--- src/rtl/efpga_config_sequencer.sv ---
// Configuration word parser: waits for a sync word, then turns header + ROWS
// data-word records into row writes followed by a one-hot column commit.
module efpga_config_sequencer #(
  parameter int          NUM_COLUMNS = 16,
  parameter int          ROWS        = 16,
  parameter logic [31:0] SYNC_WORD   = 32'hFAB0_FAB1,
  parameter logic [31:0] DESYNC_WORD = 32'hFAB0_FAB0,
  localparam int         RW          = (ROWS > 1) ? $clog2(ROWS) : 1
) (
  input  logic                   clk_i,
  input  logic                   reset_n_i,
  input  logic [31:0]            write_data_i,
  input  logic                   write_strobe_i,
  output logic [31:0]            frame_data_o,
  output logic [RW-1:0]          row_index_o,
  output logic                   frame_data_valid_o,
  output logic [NUM_COLUMNS-1:0] frame_strobe_o,
  output logic                   busy_o,
  output logic                   done_o,
  output logic                   error_o,
  output logic [7:0]             column_o
);

  typedef enum logic [1:0] {IDLE, HEADER, DATA} state_t;

  state_t                   state_q, state_d;
  logic [RW-1:0]            row_q, row_d;
  logic [31:0]              data_q, data_d;
  logic [RW-1:0]            ridx_q, ridx_d;
  logic                     valid_q, valid_d;
  logic                     commit_q, commit_d;
  logic [NUM_COLUMNS-1:0]   strobe_q, strobe_d;
  logic                     busy_q, busy_d;
  logic                     done_q, done_d;
  logic                     error_q, error_d;
  logic [7:0]               col_q, col_d;
  logic                     col_bad;

  assign col_bad = ({1'b0, write_data_i[7:0]} >= 9'(NUM_COLUMNS));

  always_ff @(posedge clk_i or negedge reset_n_i) begin
    if (!reset_n_i) begin
      state_q  <= IDLE;
      row_q    <= '0;
      data_q   <= '0;
      ridx_q   <= '0;
      valid_q  <= 1'b0;
      commit_q <= 1'b0;
      strobe_q <= '0;
      busy_q   <= 1'b0;
      done_q   <= 1'b0;
      error_q  <= 1'b0;
      col_q    <= '0;
    end else begin
      state_q  <= state_d;
      row_q    <= row_d;
      data_q   <= data_d;
      ridx_q   <= ridx_d;
      valid_q  <= valid_d;
      commit_q <= commit_d;
      strobe_q <= strobe_d;
      busy_q   <= busy_d;
      done_q   <= done_d;
      error_q  <= error_d;
      col_q    <= col_d;
    end
  end

  always_comb begin
    state_d  = state_q;
    row_d    = row_q;
    data_d   = data_q;
    ridx_d   = ridx_q;
    valid_d  = 1'b0;
    commit_d = 1'b0;
    done_d   = done_q;
    error_d  = error_q;
    col_d    = col_q;
    // Commit uses the column of the record just finished; a header accepted in
    // the same cycle only updates col_q at this edge, so it cannot interfere.
    strobe_d = commit_q ? (NUM_COLUMNS'(1) << col_q) : '0;
    if (write_strobe_i) begin
      case (state_q)
        IDLE: begin
          if (write_data_i == SYNC_WORD) begin
            state_d = HEADER;
            done_d  = 1'b0;
            error_d = 1'b0;
          end
        end
        HEADER: begin
          if (write_data_i == DESYNC_WORD) begin
            state_d = IDLE;
            done_d  = 1'b1;
          end else if (write_data_i == SYNC_WORD) begin
            state_d = HEADER;
          end else if (col_bad) begin
            state_d = IDLE;
            error_d = 1'b1;
          end else begin
            col_d   = write_data_i[7:0];
            row_d   = '0;
            state_d = DATA;
          end
        end
        DATA: begin
          data_d  = write_data_i;
          ridx_d  = row_q;
          valid_d = 1'b1;
          if (row_q == RW'(ROWS - 1)) begin
            row_d    = '0;
            state_d  = HEADER;
            commit_d = 1'b1;
          end else begin
            row_d = RW'(row_q + 1'b1);
          end
        end
        default: state_d = IDLE;
      endcase
    end
    busy_d = (state_d != IDLE);
  end

  assign frame_data_o       = data_q;
  assign row_index_o        = ridx_q;
  assign frame_data_valid_o = valid_q;
  assign frame_strobe_o     = strobe_q;
  assign busy_o             = busy_q;
  assign done_o             = done_q;
  assign error_o            = error_q;
  assign column_o           = col_q;

endmodule
--- config.mk ---
export PLATFORM = ihp-sg13g2
export DESIGN_NAME = efpga_config_sequencer
export DESIGN_NICKNAME = d
export VERILOG_FILES = /design/src/rtl/efpga_config_sequencer.sv
export SDC_FILE = /design/constraint.sdc
export NUM_CORES = 1
export LEC_CHECK = 0
export BUFFER_PORTS_ARGS = -buffer_cell sg13g2_buf_2
export CAP_MARGIN = 20
export CORE_MARGIN = 25
export CORE_UTILIZATION = 45
export CTS_BUF_LIST = sg13g2_buf_2 sg13g2_buf_4 sg13g2_buf_8
export CTS_CLUSTER_DIAMETER = 150
export DETAILED_ROUTE_END_ITERATION = 8
export HOLD_SLACK_MARGIN = 0.08
export PLACE_DENSITY = 0.72
export SETUP_SLACK_MARGIN = 0.2
export SYNTH_ARGS = -nofsm -noshare
export SYNTH_HDL_FRONTEND = slang
export SYNTH_SLANG_ARGS = --single-unit
--- constraint.sdc ---
create_clock -name clk_i -period 1.25 [get_ports clk_i]
set_input_delay 0.3125 -clock clk_i [delete_from_list [all_inputs] [get_ports clk_i]]
set_output_delay 0.3125 -clock clk_i [all_outputs]
set_load 0.05 [all_outputs]
==> qor.yml <==
detailed_routing:
  drt_wl_total_microns: 10600
  vias_per_cell: 5.44
  dr.pass1.iters: 4
  drc: 0
  drt-initial-drc-count: 70
  drt-metal2-wl_microns: 5910
  wire_per_inst_microns: 29.8
  final_antenna_net_count: 0
  routed-via-count: 1927
  wl_metal3_microns: 4440
  dr_wl_metal4_microns: 211
critical_path:
  critical_path_buf_inv_count: 1
  path_cells: "buf_2"
  critPathMaxFanout: 2
  reg2reg_from: "column_o[4]"
  cpMaxStageDelayCell: "dfrbpq_1"
  path_class: "reg -> out"
  crit_arrival_ps: 680
  startpoint: "frame_data_o[11]"
  endpoint_kind: "primary output"
  cp.required_ps: 940
  startpoint_type: "flop"
  cp_slowest_stage_delay_ps: 190
  crit_family: "flip-flops"
power:
  p_leak_nw: 301
  powerDensity_nw_per_um2: 1230
  peakVddDrop_mv: 11.6
sta:
  finalCriticalPeriod_ps: 991
  relSlewSlack: 0.910
  fin_crit_sh: 0.793
  hold_viol: 0
  tns_ps: 0
  fmax_ghz: 1.01
  fin_hold_ws_ps: 176
  rsz0062_at_grt: "no"
  drv_fanout: 1
  setup_viol: 0
  drv_slew: 0
  fin_skew_ps: 6.18
  worst_pin_slew_ps: 225
clocking:
  cts_buffers: 17
  h-tree-depth: 4
  cts.reportedPaths.clkPinSlew_ps: 30
  clock-sinks: 71
  cts-root-buf: "buf_4"
  cts_buffer_depth: 2
  worstSkewPairLatency_ps: 340
  cts_setup_buffers: 0
  cts_tree: "done"
global_route:
  antenna_found_initial: 0
  grt_usage: 0.0598
  grt-ovfl-total: 0
  grt_max_degree: 17
  grt_pass1_vias: 2104
  grt_pass1_wl_microns: 15200
min_path:
  worstHoldPathType: "in -> reg"
  worstHoldStart: "write_data_i[10]"
job:
  max-cap-violations: 0
placement:
  gp_congestion: 0.538
  dp_cells: 322
  port_buffers: 98
  dpl.hpwl_microns: 8300
die:
  die_y_microns: 156
  die_width_microns: 156
  n_tap_cell: 0
  core-area_sq_um: 10800
  io_pins: 99
  row_count: 27
  initial_core_util: 0.471
  die-area_sq_um: 24400
logic_synthesis:
  yosys.area_share.simple: 0.138
  synth_cells: 206
  synth_seq_cells: 71
  synth_mux_area_frac: 0.136
  yosysSeqAreaShare: 0.685
  synth_ff_type: "dfrbpq_1"
  yosysWarnings: 1
  synth-compound-area-share: 0.0204
  synth_comb_area_leader: "simple AND/OR/NAND/NOR gates"
  synth.avg_cell_area_sq_um: 24.7
  synth_cell_type_count: 25
  synth_xor_xnor_area_share: 0.00572
  netlist_area_sq_um: 5080
  syn_nets: 241
status:
  status: "complete, but fails checks"
  violations: "max-fanout violations"
final_layout:
  syn2layout_area_growth_pct: 33.4
  finish.utilization: 0.629
  layout.nets: 376
  fillCellCount: 533
  final_cell_count_no_fill: 354
  n_antenna_cell: 0
  drive_gt1_frac: 0.412
[state kept, by name, indices dropped and copies added (netlist names)]
register,cells
done_o,1
error_o,1
state_q,2
row_q,4
row_index_o,4
frame_data_valid_o,1
frame_strobe_o,16
commit_q,1
column_o,8
frame_data_o,32
busy_o,1
[through the flow]
stage	total power, mW	instance area, sq um	setup slack [ps]
after global placement	6.61	6140	-34.0
after detailed placement	6.63	6140	-58.9
after CTS	8.36	6700	206
final	8.32	6780	259
after global routing	8.65	6780	201
after floorplan	5.85	5080	160
[power by group]
group / internal (mW) / total, mW / switching, mW
combinational: 0.865 / 2.34 / 1.47
clock: 1.08 / 1.71 / 0.631
sequential: 4.02 / 4.28 / 0.260
total: 5.96 / 8.32 / 2.36
[cell families (layout without fill, tap and decap cells)]
kind of cell	Yosys count	in the layout
AND/OR/NAND/NOR	72	72
buffers and inverters	12	160
AO/OA/AOI/OAI	11	11
multiplexers	38	38
XOR/XNOR	2	2
flip-flops	71	71
[placed cells by master, fill, tap and decap left out]
cell type	n
buf_2	103
dfrbpq_1	66
mux2_1	37
buf_8	25
inv_1	15
buf_1	13
nor2_1	12
nand2b_1	10
and2_1	9
nand2_1	7
nor2b_1	6
o21ai_1	6
nand3_1	5
dfrbpq_2	5
nor4_2	4
a21oi_1	4
buf_4	4
nand3b_1	3
nor3_1	3
nand4_1	3
nor2b_2	2
or2_1	2
nor4_1	2
xor2_1	2
nor2_2	1
nand2_2	1
or3_1	1
mux2_2	1
a21o_1	1
and3_1	1
[area by class of cell]
class	count	area, sq um	share of cell area
sequential	71	3490	0.515
inverter	6	32.7	0.00482
timing repair buffer	122	1230	0.182
multi-input combinational	123	1530	0.226
clock buffer	23	446	0.0659
clock inverter	9	49.0	0.00723
[synth_stat cells, types with 2 or more instances]
library cell / count / share of area
nor3_1: 3 / 0.0054
o21ai_1: 6 / 0.011
nand2b_1: 10 / 0.018
nand4_1: 3 / 0.0064
nand2_1: 7 / 0.010
nor4_2: 4 / 0.017
and2_1: 9 / 0.016
or2_1: 2 / 0.0036
dfrbpq_1: 71 / 0.68
a21oi_1: 4 / 0.0071
nor4_1: 2 / 0.0043
nand3_1: 5 / 0.0089
xor2_1: 2 / 0.0057
mux2_1: 37 / 0.13
nand3b_1: 3 / 0.0075
nor2_1: 12 / 0.017
inv_1: 6 / 0.0064
buf_1: 6 / 0.0086
nor2b_1: 8 / 0.014
[worst paths after layout]
kind                       cells after the start  slack, ps                 end
setup / recovery                               1        260    frame_data_o[11]
hold / removal                                 2        180    frame_data_o[10]
setup reg to reg                               5        270   frame_strobe_o[4]
hold reg to reg                                1        280         column_o[4]
max in group asynchronous                      3        730     frame_data_o[1]
min in group asynchronous                      1        240  frame_data_valid_o
[layer usage]
metal | share of wire | up-vias | GRT usage
Metal1 | - | 1044 | -
Metal2 | 0.56 | 854 | 0.150
Metal4 | 0.020 | 0 | 0.00321
Metal5 | 0 | - | 0
Metal3 | 0.42 | 29 | 0.0930
[what timing repair did]
action / 4_1_cts / 5_1_grt
setup endpoints to repair: 4 / 21
hold endpoints to repair: 0 / 0
hold buffers: 0 / 0
gates resized for setup: 10 / 16
No activity file was read; power rests on OpenSTA's default activity.
